This design was run with a modified .lib file in place of the original IHP SG13G2 PDK's. Gate delays, capacitances and power were changed (see the excerpt below), so these are not the results of the original IHP SG13G2. The PDK's .lef, .gds and wire RC files are unchanged.

### src/rtl/regfile_pkg.sv
// Shared sizing and one-hot decode helpers for the register-file write path.
// Declarations only: no state, no latency, no flow control.
package regfile_pkg;

  localparam int DEF_ADDR_W    = 5;
  localparam int ONEHOT_MAX_AW = 8;
  localparam int ONEHOT_MAX_N  = 1 << ONEHOT_MAX_AW;

  function automatic int reg_count(input int addr_w);
    return 1 << addr_w;
  endfunction

  // Decodes at the widest supported address; callers truncate to their own register count.
  function automatic logic [ONEHOT_MAX_N-1:0] onehot(input logic [ONEHOT_MAX_AW-1:0] addr);
    logic [ONEHOT_MAX_N-1:0] v;
    v       = '0;
    v[addr] = 1'b1;
    return v;
  endfunction

endpackage

### src/rtl/onehot_decd.sv
// Enable-gated address to one-hot decoder with optional masking of entry 0.
// Purely combinational; no backpressure.
module onehot_decd
  import regfile_pkg::*;
#(
  parameter int ADDR_W    = DEF_ADDR_W,
  parameter bit ZERO_MASK = 1'b1,
  localparam int NREG     = reg_count(ADDR_W)
) (
  input  logic              en,
  input  logic [ADDR_W-1:0] addr,
  output logic [NREG-1:0]   dec
);

  always_comb begin
    dec = '0;
    if (en) begin
      dec = NREG'(onehot(ONEHOT_MAX_AW'(addr)));
    end
    if (ZERO_MASK) begin
      dec[0] = 1'b0;
    end
  end

endmodule

### src/rtl/regfile_wr_ctrl.sv
// Register-file write control: per-register write enables, port-B select, collision flag, pending scoreboard.
// Decode outputs take 1 cycle when OUT_REG=1, else combinational; rd_stall is combinational from pending; no backpressure.
module regfile_wr_ctrl
  import regfile_pkg::*;
#(
  parameter int ADDR_W  = DEF_ADDR_W,
  parameter bit ZERO_RO = 1'b1,
  parameter bit OUT_REG = 1'b1,
  localparam int NREG   = reg_count(ADDR_W)
) (
  input  logic              clock,
  input  logic              ctrl_reset_n,
  input  logic              wr_en_a,
  input  logic [ADDR_W-1:0] wr_addr_a,
  input  logic              wr_en_b,
  input  logic [ADDR_W-1:0] wr_addr_b,
  input  logic              iss_en,
  input  logic [ADDR_W-1:0] iss_addr,
  input  logic [ADDR_W-1:0] rd_addr_a,
  input  logic [ADDR_W-1:0] rd_addr_b,
  output logic [NREG-1:0]   we_onehot,
  output logic [NREG-1:0]   sel_b,
  output logic              collision,
  output logic [NREG-1:0]   pending,
  output logic              rd_stall
);

  logic [NREG-1:0] dec_a;
  logic [NREG-1:0] dec_b;
  logic [NREG-1:0] iss_dec;
  logic [NREG-1:0] we_d;
  logic [NREG-1:0] sel_d;
  logic            collision_d;
  logic [NREG-1:0] pending_d;
  logic [NREG-1:0] pending_q;

  onehot_decd #(.ADDR_W(ADDR_W), .ZERO_MASK(ZERO_RO)) u_dec_a (
    .en   (wr_en_a),
    .addr (wr_addr_a),
    .dec  (dec_a)
  );

  onehot_decd #(.ADDR_W(ADDR_W), .ZERO_MASK(ZERO_RO)) u_dec_b (
    .en   (wr_en_b),
    .addr (wr_addr_b),
    .dec  (dec_b)
  );

  onehot_decd #(.ADDR_W(ADDR_W), .ZERO_MASK(ZERO_RO)) u_dec_iss (
    .en   (iss_en),
    .addr (iss_addr),
    .dec  (iss_dec)
  );

  // Port B's data wins a same-register write, so its decode is the select.
  always_comb begin
    we_d        = dec_a | dec_b;
    sel_d       = dec_b;
    collision_d = |(dec_a & dec_b);
    pending_d   = (pending_q & ~we_d) | iss_dec;
  end

  always_ff @(posedge clock) begin
    if (!ctrl_reset_n) begin
      pending_q <= '0;
    end else begin
      pending_q <= pending_d;
    end
  end

  assign pending  = pending_q;
  assign rd_stall = pending_q[rd_addr_a] | pending_q[rd_addr_b];

  generate
    if (OUT_REG) begin : g_out_reg
      logic [NREG-1:0] we_q;
      logic [NREG-1:0] sel_q;
      logic            collision_q;

      always_ff @(posedge clock) begin
        if (!ctrl_reset_n) begin
          we_q        <= '0;
          sel_q       <= '0;
          collision_q <= 1'b0;
        end else begin
          we_q        <= we_d;
          sel_q       <= sel_d;
          collision_q <= collision_d;
        end
      end

      assign we_onehot = we_q;
      assign sel_b     = sel_q;
      assign collision = collision_q;
    end else begin : g_out_comb
      assign we_onehot = we_d;
      assign sel_b     = sel_d;
      assign collision = collision_d;
    end
  endgenerate

endmodule

### config.mk
export PLATFORM = ihp-sg13g2
export DESIGN_NAME = regfile_wr_ctrl
export DESIGN_NICKNAME = d
export VERILOG_FILES = /design/src/rtl/regfile_pkg.sv /design/src/rtl/onehot_decd.sv /design/src/rtl/regfile_wr_ctrl.sv
export SDC_FILE = /design/constraint.sdc
export NUM_CORES = 1
export LEC_CHECK = 0
export ABC_AREA = 1
export BUFFER_PORTS_ARGS = -buffer_cell sg13g2_buf_4
export CAP_MARGIN = 25
export CORE_UTILIZATION = 55
export CTS_CLUSTER_DIAMETER = 200
export DETAILED_ROUTE_END_ITERATION = 10
export LIB_FILES = /design/modified/sg13g2_stdcell_typ_1p20V_25C.lib
export PLACE_DENSITY = 0.89
export SYNTH_ARGS = -nofsm -noshare
export SYNTH_HDL_FRONTEND = slang
export SYNTH_SLANG_ARGS = --single-unit
export TNS_END_PERCENT = 10
### constraint.sdc
create_clock -name clock -period 1.4 [get_ports clock]
set_clock_uncertainty 0.2 [all_clocks]
set_input_delay 0.07 -clock clock [delete_from_list [all_inputs] [get_ports clock]]
set_output_delay 0.07 -clock clock [all_outputs]
set_load 0.005 [all_outputs]
### ihp-sg13g2_excerpts/config.mk
# From ihp-sg13g2/config.mk (excerpt)
# A value set with ?= is a default, which the design's own settings replace.
export DONT_USE_CELLS += \
sg13g2_lgcp_1 \
sg13g2_sighold \
sg13g2_slgcp_1 \
sg13g2_dfrbp_2
export IO_PLACER_V ?= Metal2
export IO_PLACER_H ?= Metal3
export MIN_ROUTING_LAYER    ?= Metal2
export MAX_ROUTING_LAYER    ?= Metal5
### ihp-sg13g2_excerpts/tech.lef
# From ihp-sg13g2/lef/sg13g2_tech.lef (excerpt)
LAYER Metal1
  TYPE ROUTING ;
  DIRECTION HORIZONTAL ;
  PITCH 0.42 ;
  WIDTH 0.16 ;
END Metal1
LAYER Metal2
  TYPE ROUTING ;
  DIRECTION VERTICAL ;
  PITCH 0.48 ;
  WIDTH 0.20 ;
END Metal2
LAYER Metal3
  TYPE ROUTING ;
  DIRECTION HORIZONTAL ;
  PITCH 0.42 ;
  WIDTH 0.20 ;
END Metal3
LAYER Metal4
  TYPE ROUTING ;
  DIRECTION VERTICAL ;
  PITCH 0.48 ;
  WIDTH 0.20 ;
END Metal4
LAYER Metal5
  TYPE ROUTING ;
  DIRECTION HORIZONTAL ;
  PITCH 0.42 ;
  WIDTH 0.20 ;
END Metal5
# From ihp-sg13g2/lef/sg13g2_stdcell.lef (excerpt)
SITE CoreSite
  CLASS CORE ;
  SIZE 0.48 BY 3.78 ;
END CoreSite
### ihp-sg13g2_excerpts/setRC.tcl
# From ihp-sg13g2/setRC.tcl (excerpt)
# kohm/um and pF/um, for estimates until the routed wires are extracted.
set_layer_rc -layer Metal2 -resistance 2.53519E-03 -capacitance 1.69121E-04
set_layer_rc -layer Metal3 -resistance 1.54329E-03 -capacitance 1.82832E-04
set_layer_rc -layer Metal4 -resistance 6.31424E-04 -capacitance 1.66454E-04
set_layer_rc -layer Metal5 -resistance 6.84051E-04 -capacitance 8.57431E-05
set_wire_rc -signal -resistance 2.07259E-03 -capacitance 1.73072E-04
set_wire_rc -clock -resistance 2.48603E-03 -capacitance 1.44812E-04
### ihp-sg13g2_excerpts/modified/cells.lib
/* modified .lib (not the original values) */
/* An excerpt, not the whole library; the values are the modified ones that the flow read. Cells:
   for some kinds of gate, the type with the most instances after synthesis (run 1). Some cells of
   the worst setup path after layout (run 1) are included. Delay tables are given for some arcs of
   that path, cut to the rows and columns near its slews and loads. The other tables are samples,
   cut to their first index points. Other cells, attributes and tables are omitted. */
/* /design/modified/sg13g2_stdcell_typ_1p20V_25C.lib (modified) */
library (sg13g2_stdcell_typ_1p20V_25C) {
  delay_model : table_lookup;
  capacitive_load_unit (1,pf);
  leakage_power_unit : "1pW";
  time_unit : "1ns";
  voltage_unit : "1V";
  nom_voltage : 1.2;
  power_lut_template (POWER_7x7ds1) {
    variable_1 : input_transition_time;
    variable_2 : total_output_net_capacitance;
  }
  lu_table_template (TIMING_DELAY_7x7ds1) {
    variable_1 : input_net_transition;
    variable_2 : total_output_net_capacitance;
  }
  power_lut_template (passive_POWER_7x1ds1) {
    variable_1 : input_transition_time;
  }
  cell (sg13g2_a21oi_1) {
    area : 9.072;
    cell_leakage_power : 64.1071;
    pin (Y) {
      direction : "output";
      function : "!((A1*A2)+B1)";
      max_capacitance : 0.3;
      timing () {
        related_pin : "A2";
        timing_sense : negative_unate;
        timing_type : combinational;
        cell_rise (TIMING_DELAY_7x7ds1) {
          index_1 ("0.0186, 0.0966");
          index_2 ("0.001, 0.0234");
          values ( \
            "0.0598906, 0.203232", \
            "0.0906057, 0.239404" \
          );
        }
      }
      internal_power () {
        related_pin : "B1";
        rise_power (POWER_7x7ds1) {
          index_1 ("0.0186, 0.0966");
          index_2 ("0.001, 0.0234");
          values ( \
            "0.00242526, 0.00290915", \
            "0.00236097, 0.00264001" \
          );
        }
      }
    }
    pin (A1) {
      direction : "input";
      capacitance : 0.00331531;
    }
    pin (A2) {
      direction : "input";
      capacitance : 0.00335444;
    }
    pin (B1) {
      direction : "input";
      capacitance : 0.00316612;
    }
  }
  cell (sg13g2_and2_1) {
    area : 9.072;
    cell_leakage_power : 82.566;
    pin (X) {
      direction : "output";
      function : "(A*B)";
      max_capacitance : 0.3;
      timing () {
        related_pin : "A";
        timing_sense : positive_unate;
        timing_type : combinational;
        cell_rise (TIMING_DELAY_7x7ds1) {
          index_1 ("0.0186, 0.0966, 0.174");
          index_2 ("0.001, 0.0234, 0.039");
          values ( \
            "0.0550269, 0.112118, 0.148392", \
            "0.0817444, 0.139643, 0.175854", \
            "0.0992771, 0.157862, 0.19426" \
          );
        }
      }
    }
    pin (A) {
      direction : "input";
      capacitance : 0.00272054;
    }
    pin (B) {
      direction : "input";
      capacitance : 0.00271365;
    }
  }
  cell (sg13g2_buf_1) {
    area : 7.2576;
    cell_leakage_power : 70.6029;
    pin (X) {
      direction : "output";
      function : "A";
      max_capacitance : 0.3;
    }
    pin (A) {
      direction : "input";
      capacitance : 0.0026029;
    }
  }
  cell (sg13g2_buf_4) {
    area : 14.5152;
    pin (X) {
      direction : "output";
      function : "A";
      max_capacitance : 1.2;
      timing () {
        related_pin : "A";
        timing_sense : positive_unate;
        timing_type : combinational;
        cell_rise (TIMING_DELAY_7x7ds1) {
          index_1 ("0.0186, 0.0966");
          index_2 ("0.001, 0.0936");
          values ( \
            "0.0602333, 0.124501", \
            "0.0956777, 0.160951" \
          );
        }
      }
    }
    pin (A) {
      direction : "input";
      capacitance : 0.00425747;
    }
  }
  cell (sg13g2_dfrbpq_1) {
    area : 48.9888;
    cell_leakage_power : 347.151;
    pin (Q) {
      direction : "output";
      function : "IQ";
      max_capacitance : 0.3;
    }
    pin (CLK) {
      direction : "input";
      capacitance : 0.00235423;
      internal_power () {
        rise_power (passive_POWER_7x1ds1) {
          index_1 ("0.0186, 0.0966, 0.174");
          values ( \
            "0.0163493, 0.0157775, 0.0158166" \
          );
        }
      }
    }
    pin (D) {
      direction : "input";
      capacitance : 0.00120668;
    }
    pin (RESET_B) {
      direction : "input";
      capacitance : 0.00432366;
    }
    ff (IQ,IQN) {
      clear : "RESET_B'";
      clocked_on : "CLK";
      next_state : "D";
    }
  }
  cell (sg13g2_dfrbpq_2) {
    area : 50.8032;
    pin (Q) {
      direction : "output";
      function : "IQ";
      max_capacitance : 0.6;
      timing () {
        related_pin : "CLK";
        timing_sense : non_unate;
        timing_type : rising_edge;
        cell_rise (TIMING_DELAY_7x7ds1) {
          index_1 ("0.0186, 0.0966");
          index_2 ("0.001, 0.0468, 0.078");
          values ( \
            "0.194276, 0.277524, 0.328053", \
            "0.237832, 0.321071, 0.371561" \
          );
        }
      }
    }
    pin (CLK) {
      direction : "input";
      capacitance : 0.0023622;
    }
    pin (D) {
      direction : "input";
      capacitance : 0.00120979;
    }
    pin (RESET_B) {
      direction : "input";
      capacitance : 0.00436111;
    }
    ff (IQ,IQN) {
      clear : "RESET_B'";
      clocked_on : "CLK";
      next_state : "D";
    }
  }
  cell (sg13g2_inv_1) {
    area : 5.4432;
    cell_leakage_power : 39.692;
    pin (Y) {
      direction : "output";
      function : "!(A)";
      max_capacitance : 0.3;
      timing () {
        related_pin : "A";
        timing_sense : negative_unate;
        timing_type : combinational;
        cell_rise (TIMING_DELAY_7x7ds1) {
          index_1 ("0.0186, 0.0966");
          index_2 ("0.001, 0.0234, 0.039");
          values ( \
            "0.0289962, 0.119705, 0.180673", \
            "0.0561651, 0.179604, 0.243002" \
          );
        }
      }
    }
    pin (A) {
      direction : "input";
      capacitance : 0.0025807;
    }
  }
  cell (sg13g2_nand2_1) {
    area : 7.2576;
    cell_leakage_power : 40.6228;
    pin (Y) {
      direction : "output";
      function : "!(A*B)";
      max_capacitance : 0.3;
      timing () {
        related_pin : "A";
        timing_sense : negative_unate;
        timing_type : combinational;
        cell_fall (TIMING_DELAY_7x7ds1) {
          index_1 ("0.0186, 0.0966");
          index_2 ("0.001, 0.0234, 0.039");
          values ( \
            "0.0394956, 0.162626, 0.246127", \
            "0.0693399, 0.216935, 0.301532" \
          );
        }
      }
      internal_power () {
        related_pin : "B";
        rise_power (POWER_7x7ds1) {
          index_1 ("0.0186, 0.0966, 0.174");
          index_2 ("0.001, 0.0234");
          values ( \
            "0.00201406, 0.00216639", \
            "0.00185655, 0.00202584", \
            "0.00197667, 0.00196217" \
          );
        }
      }
    }
    pin (A) {
      direction : "input";
      capacitance : 0.0024819;
    }
    pin (B) {
      direction : "input";
      capacitance : 0.00256118;
    }
  }
  cell (sg13g2_nand2_2) {
    area : 10.8864;
    pin (Y) {
      direction : "output";
      function : "!(A*B)";
      max_capacitance : 0.6;
      timing () {
        related_pin : "A";
        timing_sense : negative_unate;
        timing_type : combinational;
        cell_rise (TIMING_DELAY_7x7ds1) {
          index_1 ("0.0186, 0.0966");
          index_2 ("0.001, 0.0468, 0.078");
          values ( \
            "0.0267827, 0.113568, 0.170386", \
            "0.0510532, 0.169451, 0.228241" \
          );
        }
        cell_fall (TIMING_DELAY_7x7ds1) {
          index_1 ("0.0186, 0.0966");
          index_2 ("0.001, 0.0468, 0.078");
          values ( \
            "0.0363643, 0.168318, 0.25543", \
            "0.0637501, 0.222549, 0.31072" \
          );
        }
      }
    }
    pin (A) {
      direction : "input";
      capacitance : 0.00480879;
    }
    pin (B) {
      direction : "input";
      capacitance : 0.00491329;
    }
  }
  cell (sg13g2_nor2_1) {
    area : 7.2576;
    cell_leakage_power : 85.4112;
    pin (Y) {
      direction : "output";
      function : "!(A+B)";
      max_capacitance : 0.3;
      timing () {
        related_pin : "A";
        timing_sense : negative_unate;
        timing_type : combinational;
        cell_rise (TIMING_DELAY_7x7ds1) {
          index_1 ("0.0186, 0.0966, 0.174");
          index_2 ("0.001, 0.0234");
          values ( \
            "0.0566297, 0.233438", \
            "0.0885743, 0.275454", \
            "0.105932, 0.312115" \
          );
        }
      }
    }
    pin (A) {
      direction : "input";
      capacitance : 0.0031319;
    }
    pin (B) {
      direction : "input";
      capacitance : 0.00300663;
    }
  }
  cell (sg13g2_o21ai_1) {
    area : 9.072;
    cell_leakage_power : 127.906;
    pin (Y) {
      direction : "output";
      function : "!((A1+A2)*B1)";
      max_capacitance : 0.3;
      timing () {
        related_pin : "A1";
        timing_sense : negative_unate;
        timing_type : combinational;
        cell_rise (TIMING_DELAY_7x7ds1) {
          index_1 ("0.0186, 0.0966, 0.174");
          index_2 ("0.001, 0.0234");
          values ( \
            "0.0882308, 0.295188", \
            "0.12586, 0.337962", \
            "0.150327, 0.37457" \
          );
        }
      }
    }
    pin (A1) {
      direction : "input";
      capacitance : 0.00370871;
    }
    pin (A2) {
      direction : "input";
      capacitance : 0.00367466;
    }
    pin (B1) {
      direction : "input";
      capacitance : 0.00353059;
    }
  }
  cell (sg13g2_tiehi) {
    area : 7.2576;
    cell_leakage_power : 44.7109;
    pin (L_HI) {
      direction : "output";
      function : "1";
    }
  }
}
(results with the modified .lib)
* Word level (Yosys, flattened, before mapping)
Cells that the tools add are included.
Word-level totals: memories kept 0, input bits 30, word-level logic and storage cells 36, bits in writable memories 0, memory bits (read-only) 0, output and inout port bits 98, register bits after elaboration 97, bits in latches 0
Cells by class: bitwise operators 6, reductions and logical operators 4, $lt $le $gt $ge 8, multiplexer cells 13, $add $sub $neg 0, multiply operators 0, shift-type cells 0, div/mod/pow operators 0, eq/ne operators 0
Operator list (count):
- 32-bit 2-to-1 mux | 3
- 32-bit AND | 2
- 32-bit bitwise OR | 2
- 32-bit inverter | 1
- 32-bit OR reduction | 1
- 5-bit by 9-bit < comparator with 1-bit output (second input constant) | 3
- 1-bit demux with 5-bit select | 3
- 5-bit by 1-bit >= comparator with 1-bit output (second input constant) | 3
- 5-bit by 6-bit < comparator with 1-bit output (second input constant) | 2
- 1-bit binary-select mux with 5-bit select | 2
- 1-bit 2-to-1 mux | 5
- 1-bit logical AND | 3
- 1-bit bitwise OR | 1

* Depth between registers and ports, before layout
Gate-level depths: netlist (run 1).
depth in word-level cells 9, gate-level depth with buffers 10, depth with buffers taken out 9

* By module
From an unflattened synthesis (run 1), not the netlist that was laid out.
Unflattened totals: cells, all modules 697, area, all modules 9817.3 sq um
By module, submodules not included:
- regfile_wr_ctrl | sequential area each 4751.9 sq um, cells an instance 508, times used 1, area each 8124.5 sq um
- onehot_decd (u_dec_a ...) | sequential area each 0.0 sq um, cells an instance 63, times used 2, area each 560.6 sq um
- onehot_decd (u_dec_iss) | sequential area each 0.0 sq um, cells an instance 63, times used 1, area each 571.5 sq um

* Worst setup path after synthesis (run 1)
Ideal clock, no wire load.
path kind input to register, from in wr_addr_a[2], to reg g_out_reg.collision_q (netlist: collision), setup time 0.145 ns, path slack 0.249 ns, data required time 1.055 ns, buffers on the path 1, data arrival time 0.805 ns, stages on the path 9, path through buf_8 > nand3_1 > nor2_1 > nand2_1 > and2_1 > nand2_2 > nor2_1 > and2_1 > a21oi_2
Between the ends: longest elaborated chain between the ends 7
Ends and longest elaborated chain:
- from (decl) | RTL line regfile_wr_ctrl.sv:14 | input logic [ADDR_W-1:0] wr_addr_a,
- 5-bit by 9-bit < comparator with 1-bit output (implied by the code) / 5-bit by 1-bit >= comparator with 1-bit output (equally long branches) | RTL line regfile_pkg.sv:17 | v[addr] = 1'b1;
- 1-bit logical AND (implied by the code) | RTL line regfile_pkg.sv:17
- 1-bit 2-to-1 mux (implied by the code) | RTL line regfile_pkg.sv:17
- 1-bit demux with 5-bit select (*) | RTL line regfile_pkg.sv:17
- 32-bit 2-to-1 mux (*) | RTL line onehot_decd.sv:17 | if (en) begin
- 32-bit AND (*) | RTL line regfile_wr_ctrl.sv:59 | collision_d = |(dec_a & dec_b);
- 32-bit OR reduction (*) | RTL line regfile_wr_ctrl.sv:59
- to (signal assigned) | RTL line regfile_wr_ctrl.sv:88 | collision_q <= collision_d;
- to (decl) | RTL line regfile_wr_ctrl.sv:78 | logic collision_q;
Mark *: on every way between the ends. The rest lies on a longest branch, timed or not. A chain may end at the register's enable or synchronous reset.

* Final worst setup path (run 1)
from reg pending_q[20] (netlist: pending[20]), to out rd_stall
Between the ends: longest elaborated chain between the ends 3
Ends and longest elaborated chain:
- from (decl) | RTL line regfile_wr_ctrl.sv:35 | logic [NREG-1:0] pending_q;
- from (signal assigned) | RTL line regfile_wr_ctrl.sv:67 | pending_q <= pending_d;
- 1-bit binary-select mux with 5-bit select | RTL line regfile_wr_ctrl.sv:72 | assign rd_stall = pending_q[rd_addr_a] | pending_q[rd_addr_b];
- 1-bit 2-to-1 mux (implied by the code) | RTL line regfile_wr_ctrl.sv:72
- 1-bit bitwise OR (*) | RTL line regfile_wr_ctrl.sv:72
- to (decl) | RTL line regfile_wr_ctrl.sv:25 | output logic rd_stall
Mark *: on every way between the ends. The rest lies on a longest branch, timed or not. The select of a mux whose other input is x is not followed.

* Use of the excerpt's cells after synthesis (run 1)
Instances and area:
- a21oi_1 | count 114, total area 1034.2 sq um
- nand2_1 | count 105, total area 762.0 sq um
- dfrbpq_1 | count 94, total area 4604.9 sq um
- inv_1 | count 91, total area 495.3 sq um
- nor2_1 | count 85, total area 616.9 sq um
- and2_1 | count 30, total area 272.2 sq um
- o21ai_1 | count 18, total area 163.3 sq um
- buf_1 | count 18, total area 130.6 sq um
- buf_4 | count 3, total area 43.5 sq um
- nand2_2 | count 1, total area 10.9 sq um
- tiehi | count 1, total area 7.3 sq um
- types not in the excerpt (13) | count 104, total area 1075.9 sq um
- all cells | count 664, total area 9217.2 sq um

* Worst setup path after layout (run 1), arc by arc
With extracted wires. A load is pins plus wire; the timer also models wire resistance, so a delay can differ from the table's value at that load.
Start of the path: path kind register to output, clock arrival at the launching flip-flop 0.2959 ns
Arc by arc:
- dfrbpq_2 | arc CLK to Q, edges rise to rise, input wire delay 0.0000 ns, slew at the input 0.0310 ns, fanout 4, load 0.0377 pF, arc delay 0.2676 ns
- nand2_1 | arc B to Y, edges rise to fall, input wire delay 0.0004 ns, slew at the input 0.1004 ns, fanout 1, load 0.0041 pF, arc delay 0.0982 ns
- a21oi_1 | arc A2 to Y, edges fall to rise, input wire delay 0.0000 ns, slew at the input 0.0870 ns, fanout 1, load 0.0082 pF, arc delay 0.1344 ns
- a21oi_1 | arc A1 to Y, edges rise to fall, input wire delay 0.0001 ns, slew at the input 0.1036 ns, fanout 1, load 0.0048 pF, arc delay 0.0969 ns
- nand2_1 | arc B to Y, edges fall to rise, input wire delay 0.0000 ns, slew at the input 0.0662 ns, fanout 1, load 0.0059 pF, arc delay 0.0765 ns
- nand2_2 | arc A to Y, edges rise to fall, input wire delay 0.0000 ns, slew at the input 0.0586 ns, fanout 1, load 0.0125 pF, arc delay 0.0868 ns
- nand2_2 | arc A to Y, edges fall to rise, input wire delay 0.0003 ns, slew at the input 0.0700 ns, fanout 1, load 0.0062 pF, arc delay 0.0549 ns
- nand2_1 | arc A to Y, edges rise to fall, input wire delay 0.0001 ns, slew at the input 0.0421 ns, fanout 1, load 0.0029 pF, arc delay 0.0595 ns
- nand2_1 | arc A to Y, edges fall to rise, input wire delay 0.0000 ns, slew at the input 0.0430 ns, fanout 1, load 0.0049 pF, arc delay 0.0544 ns
- buf_4 | arc A to X, edges rise to rise, input wire delay 0.0000 ns, slew at the input 0.0491 ns, fanout 1, load 0.0075 pF, arc delay 0.0786 ns
At the end point: data arrival time 1.3048 ns, data required time 1.1300 ns, path slack -0.1748 ns

(results with the modified .lib)
==> impl_metrics.tcl, run 1 <==
set metrics [dict create \
    fin_ws_ps -175 \
    clk_latency_ps 290 \
    insertedDiodeCount 0 \
    place_congestion 0.536 \
    worstHoldStart "iss_addr[0]" \
    setup_violations 3 \
    timing.rr.end "pending[21]" \
    cap_violations 0 \
    path_class "register to output pin" \
    post-route-period-util_pct 112 \
    status "finished, violations left" \
    synth-simple-area-share_pct 26.9 \
    rows 33 \
    n_fill_cell 626 \
    die_h_um 164 \
    grt_pass1_vias 5447 \
    io_pins 128 \
    start_util_pct 57.2 \
    cts.htree.levels 4 \
    wl_mm 24.7 \
    layout-area-overhead-vs-synth_pct 38.3 \
    ant_nets 0 \
    power_density_nw_per_um2 596 \
    end_kind "output pin" \
    synthMuxAreaShare_pct 0 \
    synth_cells 664 \
    slew_headroom_pct 84.2 \
    dr_wl_metal4_mm 2.13 \
    reg2regPathDepth 5 \
    stdcell_count 965 \
    die_area_um2 27000 \
    synth_compound_area_share_pct 13.1 \
    io_buffers 124 \
    clock.fmax_ghz 0.635 \
    drt-metal2-wl_mm 12.4 \
    drv_fanout 1 \
    synth_comb_area_leader "simple AND/OR/NAND/NOR gates" \
    crit_fanout 4 \
    worstMarginPinSlew_ps 397 \
    clk_pin_slew_ps 30 \
    design.core.area_um2 16100 \
    synth_seq_area_share_pct 50.0 \
    critPathRequiredTime_ps 1130 \
    tritoncts.num_buffers 17 \
    antenna_found_initial 0 \
    first_pass_iters 4 \
    synth_top_flop_cell "dfrbpq_1" \
    hold_viol 0 \
    critPathLaunchType "register" \
    cts.path.max_buffers 2 \
    clockRootBuffer "buf_4" \
    wl_metal3_mm 10.1 \
    layout_common_cells "125 x buf_4, 112 x a21oi_1, 99 x nand2_1" \
    ys_top_cells_by_area "dfrbpq_1 50%, a21oi_1 11%, nand2_1 8.3%" \
    fin_crit_ps 1570 \
    layout_commonest_cell "buf_4" \
    r2r_start "pending[21]" \
    total_power_w 0.00760 \
    viasPerCell 5.84 \
    netlist_area_um2 9220 \
    utilization_pct 79.1 \
    synth.avg_cell_area_um2 13.9 \
    power.leakage_nw 221 \
    ir_worst_vdd_mv 7.94 \
    tritoncts "done" \
    route.detailed.drc 0 \
    n_tap_cell 0 \
    grt_pass1_wl_mm 38.0 \
    violations "max-fanout violations, negative setup slack" \
    yosysWarnings 1 \
    holdCritPathClass "input pin to register" \
    overflow 0 \
    yosysTopAreaCellShare_pct 50.0 \
    drv_slew 0 \
    dp_hpwl_mm 19.5 \
    drive_above_1_share_pct 21.5 \
    wl_per_cell_um 25.6 \
    ff2ff_setup_slack_ps 300 \
    min_to "pending[18]" \
    die-width_um 164 \
    grtUsageTotal_pct 12.5 \
    ys_types 24 \
    cp.arrival_ps 1300 \
    drtIter0Drc 551 \
    synth_seq_cells 94 \
    synth_area_leader_cell "dfrbpq_1" \
    grt_max_degree 17 \
    rsz0062_at_grt "true" \
    preCtsSetupSlack_ps -105 \
    dp.cells 921 \
    whs_path_depth 5 \
    cts.sinks 94 \
    layout.nets 995 \
    vias 5636 \
    synthXorXnorAreaFrac_pct 0 \
]
## synth_stat cells (3+ instances only)
library cell    n
a21oi_1       114
nand2_1       105
dfrbpq_1       94
inv_1          91
nor2_1         85
nand3_1        56
and2_1         30
buf_1          18
o21ai_1        18
and3_1         11
nor3_1          8
buf_2           7
inv_2           5
nor3_2          4
buf_4           3
buf_8           3
inv_4           3
## final cells by class
type,instances,area [um^2],share of cell area [%]
Timing Repair Buffer,218,2640,20.7
Tie cell,97,704,5.52
Inverter,101,613,4.81
Clock inverter,2,10.9,0.0854
Clock buffer,17,392,3.07
Sequential cell,94,4650,36.5
Multi-Input combinational cell,436,3740,29.3
## cell families (layout without fill, tap and decap cells)
| family | count (synthesis) | in the layout |
|---|---|---|
| other cells | 2 | 97 |
| simple gates | 303 | 303 |
| compound gates | 133 | 133 |
| flops | 94 | 94 |
| buf+inv | 132 | 338 |
## critical path: stages, from the launching register on
cell and delay (ps):
dfrbpq_2 270, nand2_1 100, a21oi_1 130, a21oi_1 100, nand2_1 80, nand2_2 90
nand2_2 50, nand2_1 60, nand2_1 50, buf_4 80
## registers in the layout, summed over array words and instances, names as in the netlist
signal,flops
sel_b,31
we_onehot,31
collision,1
pending,31
## through the flow
stage	area, um^2	hold slack [ps]	setup TNS (ps)
floorplan	9910	49.9	0
global placement	11900	110	-50.9
detailed placement	11900	110	-105
CTS	12700	0.826	-130
global route	12700	25.3	-351
finish	12700	24.7	-224
## layer usage
| layer | track usage (%) | vias up | part of all wire [%] |
|---|---|---|---|
| Metal2 | 33.1 | 2549 | 50 |
| Metal3 | 17.8 | 389 | 41 |
| Metal4 | 1.06 | 14 | 8.6 |
| Metal1 | - | 2684 | - |
| Metal5 | 0 | - | 0.51 |
## what timing repair did
item	in CTS	in global routing
endpoints found under the hold margin	36	0
pin swaps	12	4
hold buffers	16	0
setup buffers	8	1
setup endpoints to repair	1	4
resized for setup	29	14
## worst max-delay path by stage
stage | startpoint | to | slack, ps | depth (start not counted)
after global placement | wr_addr_a[1] | collision | -50 | 10
after CTS | pending[21] | rd_stall | -130 | 10
after detailed placement | wr_addr_a[1] | collision | -110 | 10
after floorplan | wr_addr_a[2] | collision | 250 | 9
final | pending[20] | rd_stall | -170 | 9
after global routing | pending[31] | rd_stall | -260 | 9
## report_power, final
part           internal, W  switching (W)  total (W)
logic             0.000193       0.000249   0.000442
clock network      0.00106       0.000642    0.00170
registers          0.00544      0.0000132    0.00545
total              0.00669       0.000904    0.00760
No activity file was read; power rests on OpenSTA's default activity.
==> run 2: changes to the inputs <==
CORE_UTILIZATION = 56   (was 55)
PLACE_DENSITY = 0.9   (was 0.89)
SYNTH_HIERARCHICAL = 1   (was unset)
(results with the modified .lib)
==> run 2 against run 1 <==
Effect of this change: the flow still finishes with violations (max-fanout violations, negative setup slack); combinational power is 17% higher; power is 5.0% higher; sequential cell count is 3 higher; cell count is 5.4% higher; clock power is 8% higher; non-clock buffer count is 3 lower; register-to-register slack better by 70 ps; largest cell class unchanged; largest power group unchanged; highest routed layer unchanged.
==> impl_metrics.tcl, run 2 <==
set metrics [dict create \
    crit_fanout 4 \
    cp_slowest_stage_delay_ps 240 \
    ys_top_cells_by_area "dfrbpq_1 48%, a21oi_1 10%, inv_1 6.6%" \
    vias 5824 \
    ys_top_cells_by_count "119 x inv_1, 108 x a21oi_1, 97 x dfrbpq_1" \
    path_delay_family "simple AND/OR/NAND/NOR gates" \
    ff2ff_setup_slack_ps 370 \
    overflow 0 \
    cp.arrival_ps 1320 \
    die-width_um 167 \
    fin_crit_ps 1590 \
    setup.worst_path.start "pending[22]" \
    tritoncts "done" \
    synth_seq_cells 97 \
    path_class "register to output pin" \
    synthMuxAreaShare_pct 0 \
    grtUsageTotal_pct 12.4 \
    critical_path.endpoint "rd_stall" \
    clockRootBuffer "buf_4" \
    io_buffers 127 \
    synth_area_leader_cell "dfrbpq_1" \
    die_area_um2 28000 \
    wl_per_cell_um 25.5 \
    routed.top_layer "Metal5" \
    r2r_start "pending[20]" \
    worstMarginPinSlew_ps 275 \
    reg2regPathDepth 3 \
    synth-simple-area-share_pct 26.3 \
    stdcell_count 1017 \
    crit_chain "buf_1, a21oi_1, o21ai_1, nand2_1, a21oi_1, nand2b_1, nand2_2, nand2_2, buf_4" \
    dr_wl_metal4_mm 2.23 \
    worst-path-stages 9 \
    power.leakage_nw 222 \
    first_pass_iters 5 \
    slew_headroom_pct 89.0 \
    route.detailed.drc 0 \
    clk_pin_slew_ps 30 \
    grt_pass1_wl_mm 38.9 \
    utilization_pct 79.7 \
    synth.avg_cell_area_um2 14.1 \
    holdCritPathClass "input pin to register" \
    cap_violations 0 \
    intPower_w 0.00696 \
    layout-area-overhead-vs-synth_pct 37.8 \
    timing.hold.ws_ps 15.8 \
    n_tap_cell 0 \
    grt_pass1_vias 5389 \
    dp_hpwl_mm 20.2 \
    setup_violations 1 \
    clock_power_share_pct 22.9 \
    drtIter0Drc 676 \
    ant_nets 0 \
    critPathRequiredTime_ps 1130 \
    viasPerCell 5.73 \
    wl_metal3_mm 10.6 \
    post-synth-top-count-cell "inv_1" \
    fin_ws_ps -190 \
    status "finished, violations left" \
    insertedDiodeCount 0 \
    power.switching_w 0.00102 \
    power_density_nw_per_um2 590 \
    seqPwrFrac_pct 70.6 \
    clock.fmax_ghz 0.629 \
    layout_common_cells "128 x buf_4, 125 x inv_1, 99 x a21oi_1" \
    slowest_stage "dfrbpq_2" \
    synth_top_flop_cell "dfrbpq_1" \
    design.core.area_um2 17000 \
    drt-metal2-wl_mm 13.0 \
    cts.htree.levels 4 \
    io_pins 128 \
    timing.rr.end "pending[20]" \
    hold_viol 0 \
    grt_max_degree 17 \
    synth_seq_area_share_pct 48.4 \
    rows 34 \
    place_congestion 0.556 \
    clk_latency_ps 300 \
    cts.path.max_buffers 2 \
    synth_comb_area_leader "simple AND/OR/NAND/NOR gates" \
    start_util_pct 57.9 \
    layout_commonest_cell "buf_4" \
    die_h_um 167 \
    rsz0062_at_grt "true" \
    violations "max-fanout violations, negative setup slack" \
    yosysTopAreaCellShare_pct 48.4 \
    cts.sinks 97 \
    synth_cells 697 \
    wl_mm 26.0 \
    tritoncts.num_buffers 17 \
    post-route-period-util_pct 114 \
    path_buf_inv 2 \
    ys_types 29 \
    end_kind "output pin" \
    synthXorXnorAreaFrac_pct 0 \
    drv_slew 0 \
    drive_above_1_share_pct 24.1 \
    ir_worst_vdd_mv 5.53 \
    antenna_found_initial 0 \
    layout.nets 1034 \
    dp.cells 943 \
    p_comb_share_pct 6.5 \
    switching_share_pct 12.7 \
    critPathLaunchType "register" \
    drv_fanout 1 \
    yosysWarnings 6 \
    netlist_area_um2 9820 \
    synth_compound_area_share_pct 13.5 \
]
[run 2: cells by family (layout without fill, tap and decap cells)]
kind of cell           after synthesis  in the layout
other                                4            100
and+or+nand+nor                    299            299
AOI/OAI and AO/OA                  140            140
DFF                                 97             97
buffers and inverters              157            381
[run 2: what timing repair did]
| item | in CTS | in global routing |
|---|---|---|
| endpoints found under the hold margin | 50 | 0 |
| setup endpoints to repair | 1 | 5 |
| gates cloned | 0 | 0 |
| gates resized for setup | 45 | 18 |
| pin swaps | 24 | 8 |
| setup buffers | 14 | 6 |
| hold buffers | 22 | 0 |
[run 2: worst min-delay path by stage]
| stage | slack (ps) | end | cells after the start | from |
|---|---|---|---|---|
| 5_1_grt | 30 | pending[12] | 6 | iss_addr[1] |
| 6_report | 20 | pending[12] | 6 | iss_addr[1] |
| 3_5_place_dp | 110 | sel_b[25] | 1 | sel_b[25] |
| 3_3_place_gp | 110 | we_onehot[21] | 1 | we_onehot[21] |
| 4_1_cts | 1 | pending[31] | 6 | iss_addr[1] |
| 2_1_floorplan | 50 | collision | 0 | collision |
[run 2: final cells by class]
cell class | count | area (um^2)
flip-flops and latches | 97 | 4810
multi-input cells | 439 | 4000
fillers | 700 | 3440
repair buffers | 215 | 2690
inverters | 134 | 831
tie cells | 100 | 726
clock buffers | 17 | 392
clock inverters | 15 | 81.6
[run 2: layer usage]
layer | track usage, % | vias up
Metal3 | 18.0 | 405
Metal4 | 0.260 | 15
Metal5 | 0 | -
Metal1 | - | 2813
Metal2 | 33.4 | 2591
[run 2: power groups by stage]
stage | Clock [W] | Combinational (W) | Sequential [W]
5_1_grt | 0.00196 | 0.000558 | 0.00563
3_3_place_gp | 0 | 0.000426 | 0.00567
3_5_place_dp | 0 | 0.000433 | 0.00567
6_report | 0.00183 | 0.000516 | 0.00563
2_1_floorplan | 0 | 0.000256 | 0.00567
4_1_cts | 0.00186 | 0.000487 | 0.00563
[run 2: per-stage QoR]
| stage | power (W) | setup TNS, ps | setup WS (ps) | cell area [um^2] |
|---|---|---|---|---|
| detailed placement | 0.00611 | 0 | 41.7 | 12400 |
| floorplan | 0.00592 | 0 | 295 | 10500 |
| CTS | 0.00797 | -121 | -121 | 13400 |
| global placement | 0.00610 | 0 | 35.1 | 12400 |
| global route | 0.00814 | -287 | -279 | 13500 |
| finish | 0.00798 | -190 | -190 | 13500 |
[run 2: worst reg2reg max path, delay by kind of cell, from the launching register on]
family          cells  stage delay, ps
simple gates        1             240
flops               1             230
compound gates      1             110
buf+inv             1             100
==> run 3: changes to the inputs <==
REMOVE_ABC_BUFFERS = 1   (was unset)
(results with the modified .lib)
==> run 3 against run 2 <==
Effect of this change: the flow still finishes with violations (max-fanout violations, negative setup slack); cell area shrank 0.31%; cell count fell by 0.69%; largest cell class unchanged; global-route usage shrank 0.15 points.
==> impl_metrics.tcl, run 3 (same netlist as run 2, synthesis figures left out) <==
set metrics [dict create \
    cts.path.max_buffers 2 \
    clock.fmax_ghz 0.631 \
    io_pins 128 \
    critPathLaunchType "register" \
    holdCritPathClass "input pin to register" \
    die-width_um 167 \
    drive_above_1_share_pct 23.2 \
    cap_violations 0 \
    rows 34 \
    route.detailed.drc 0 \
    cts.sinks 97 \
    layout_common_cells "128 x buf_4, 125 x inv_1, 102 x a21oi_1" \
    layout_commonest_cell "buf_4" \
    wl_mm 25.3 \
    grt_max_degree 17 \
    cp.arrival_ps 1310 \
    path_class "register to output pin" \
    first_pass_iters 5 \
    fin_setup_tns_ps -246 \
    drv_slew 0 \
    violations "max-fanout violations, negative setup slack" \
    clockRootBuffer "buf_4" \
    vias 5705 \
    critPathRequiredTime_ps 1130 \
    power_density_nw_per_um2 590 \
    fin_crit_ps 1580 \
    tritoncts "done" \
    ir_worst_vdd_mv 12.2 \
    dp_hpwl_mm 19.3 \
    status "finished, violations left" \
    start_util_pct 57.9 \
    layout.nets 1027 \
    end_kind "output pin" \
    place_congestion 0.542 \
    n_tap_cell 0 \
    overflow 0 \
    cts.htree.levels 4 \
    rsz0062_at_grt "true" \
    total_power_w 0.00796 \
    layout-area-overhead-vs-synth_pct 37.3 \
    worstMarginPinSlew_ps 248 \
    post-route-period-util_pct 113 \
    ff2ff_setup_slack_ps 300 \
    grt_pass1_vias 5466 \
    dpl_cell_area_um2 12400 \
    utilization_pct 79.5 \
    power.leakage_nw 228 \
    drtIter0Drc 619 \
    crit_fanout 2 \
    clk_latency_ps 300 \
    drv_fanout 1 \
    insertedDiodeCount 0 \
    clk_pin_slew_ps 30 \
    design.core.area_um2 17000 \
    tritoncts.num_buffers 17 \
    grtUsageTotal_pct 12.3 \
    grt_pass1_wl_mm 38.7 \
    viasPerCell 5.65 \
    ant_nets 0 \
    fin_area_um2 13500 \
    antenna_found_initial 0 \
    wl_per_cell_um 25.0 \
    die_area_um2 28000 \
    preCtsSetupSlack_ps 35.1 \
    hold_viol 0 \
    die_h_um 167 \
    slew_headroom_pct 90.1 \
    fin_ws_ps -184 \
    setup_violations 2 \
    io_buffers 127 \
]
[run 3: report_power, final]
group | internal (W) | switching [W]
Sequential | 0.00562 | 0.0000146
Clock | 0.00110 | 0.000711
Combinational | 0.000241 | 0.000275
Total | 0.00696 | 0.00100
[run 3: cell type report]
type / count / area (um^2)
Timing Repair Buffer: 208 / 2690
Fill cell: 682 / 3480
Clock inverter: 15 / 81.6
Tie cell: 100 / 726
Multi-Input combinational cell: 439 / 3960
Clock buffer: 17 / 392
Inverter: 134 / 831
Sequential cell: 97 / 4800
[run 3: worst paths after layout]
check | from | endpoint | depth (start not counted)
worst max-delay path | pending[10] | rd_stall | 9
worst min register to register | pending[0] | pending[0] | 2
worst max register to register | pending[4] | pending[4] | 3
worst min-delay path | wr_addr_b[4] | sel_b[20] | 5
[run 3: through the flow]
| stage | instances | hold WS [ps] |
|---|---|---|
| floorplan | 770 | 49.9 |
| global placement | 944 | 108 |
| detailed placement | 944 | 109 |
| CTS | 1007 | 2.00 |
| global route | 1010 | 20.8 |
| finish | 1010 | 25.3 |
[run 3: layer usage]
metal | part of all wire, % | track usage, % | routed length [um]
Metal2 | 48 | 31.6 | 12200
Metal3 | 43 | 18.7 | 11000
Metal4 | 8.1 | 0.358 | 2040
Metal5 | 0.28 | 0 | 71
[run 3: worst max-delay path, cell delays in order, from the launching register on]
cell,delay (ps)
dfrbpq_2,220
inv_4,40
a21oi_2,60
o21ai_1,70
nand3_1,170
nand2_2,80
nand3_1,140
nand2_1,90
nand2_2,70
buf_4,70
[run 3: what timing repair did]
action,in CTS,in global routing
hold endpoints to repair,55,0
pin swaps,13,8
setup buffers,5,3
setup endpoints to repair,1,6
gates resized for setup,39,18
hold buffers,26,0
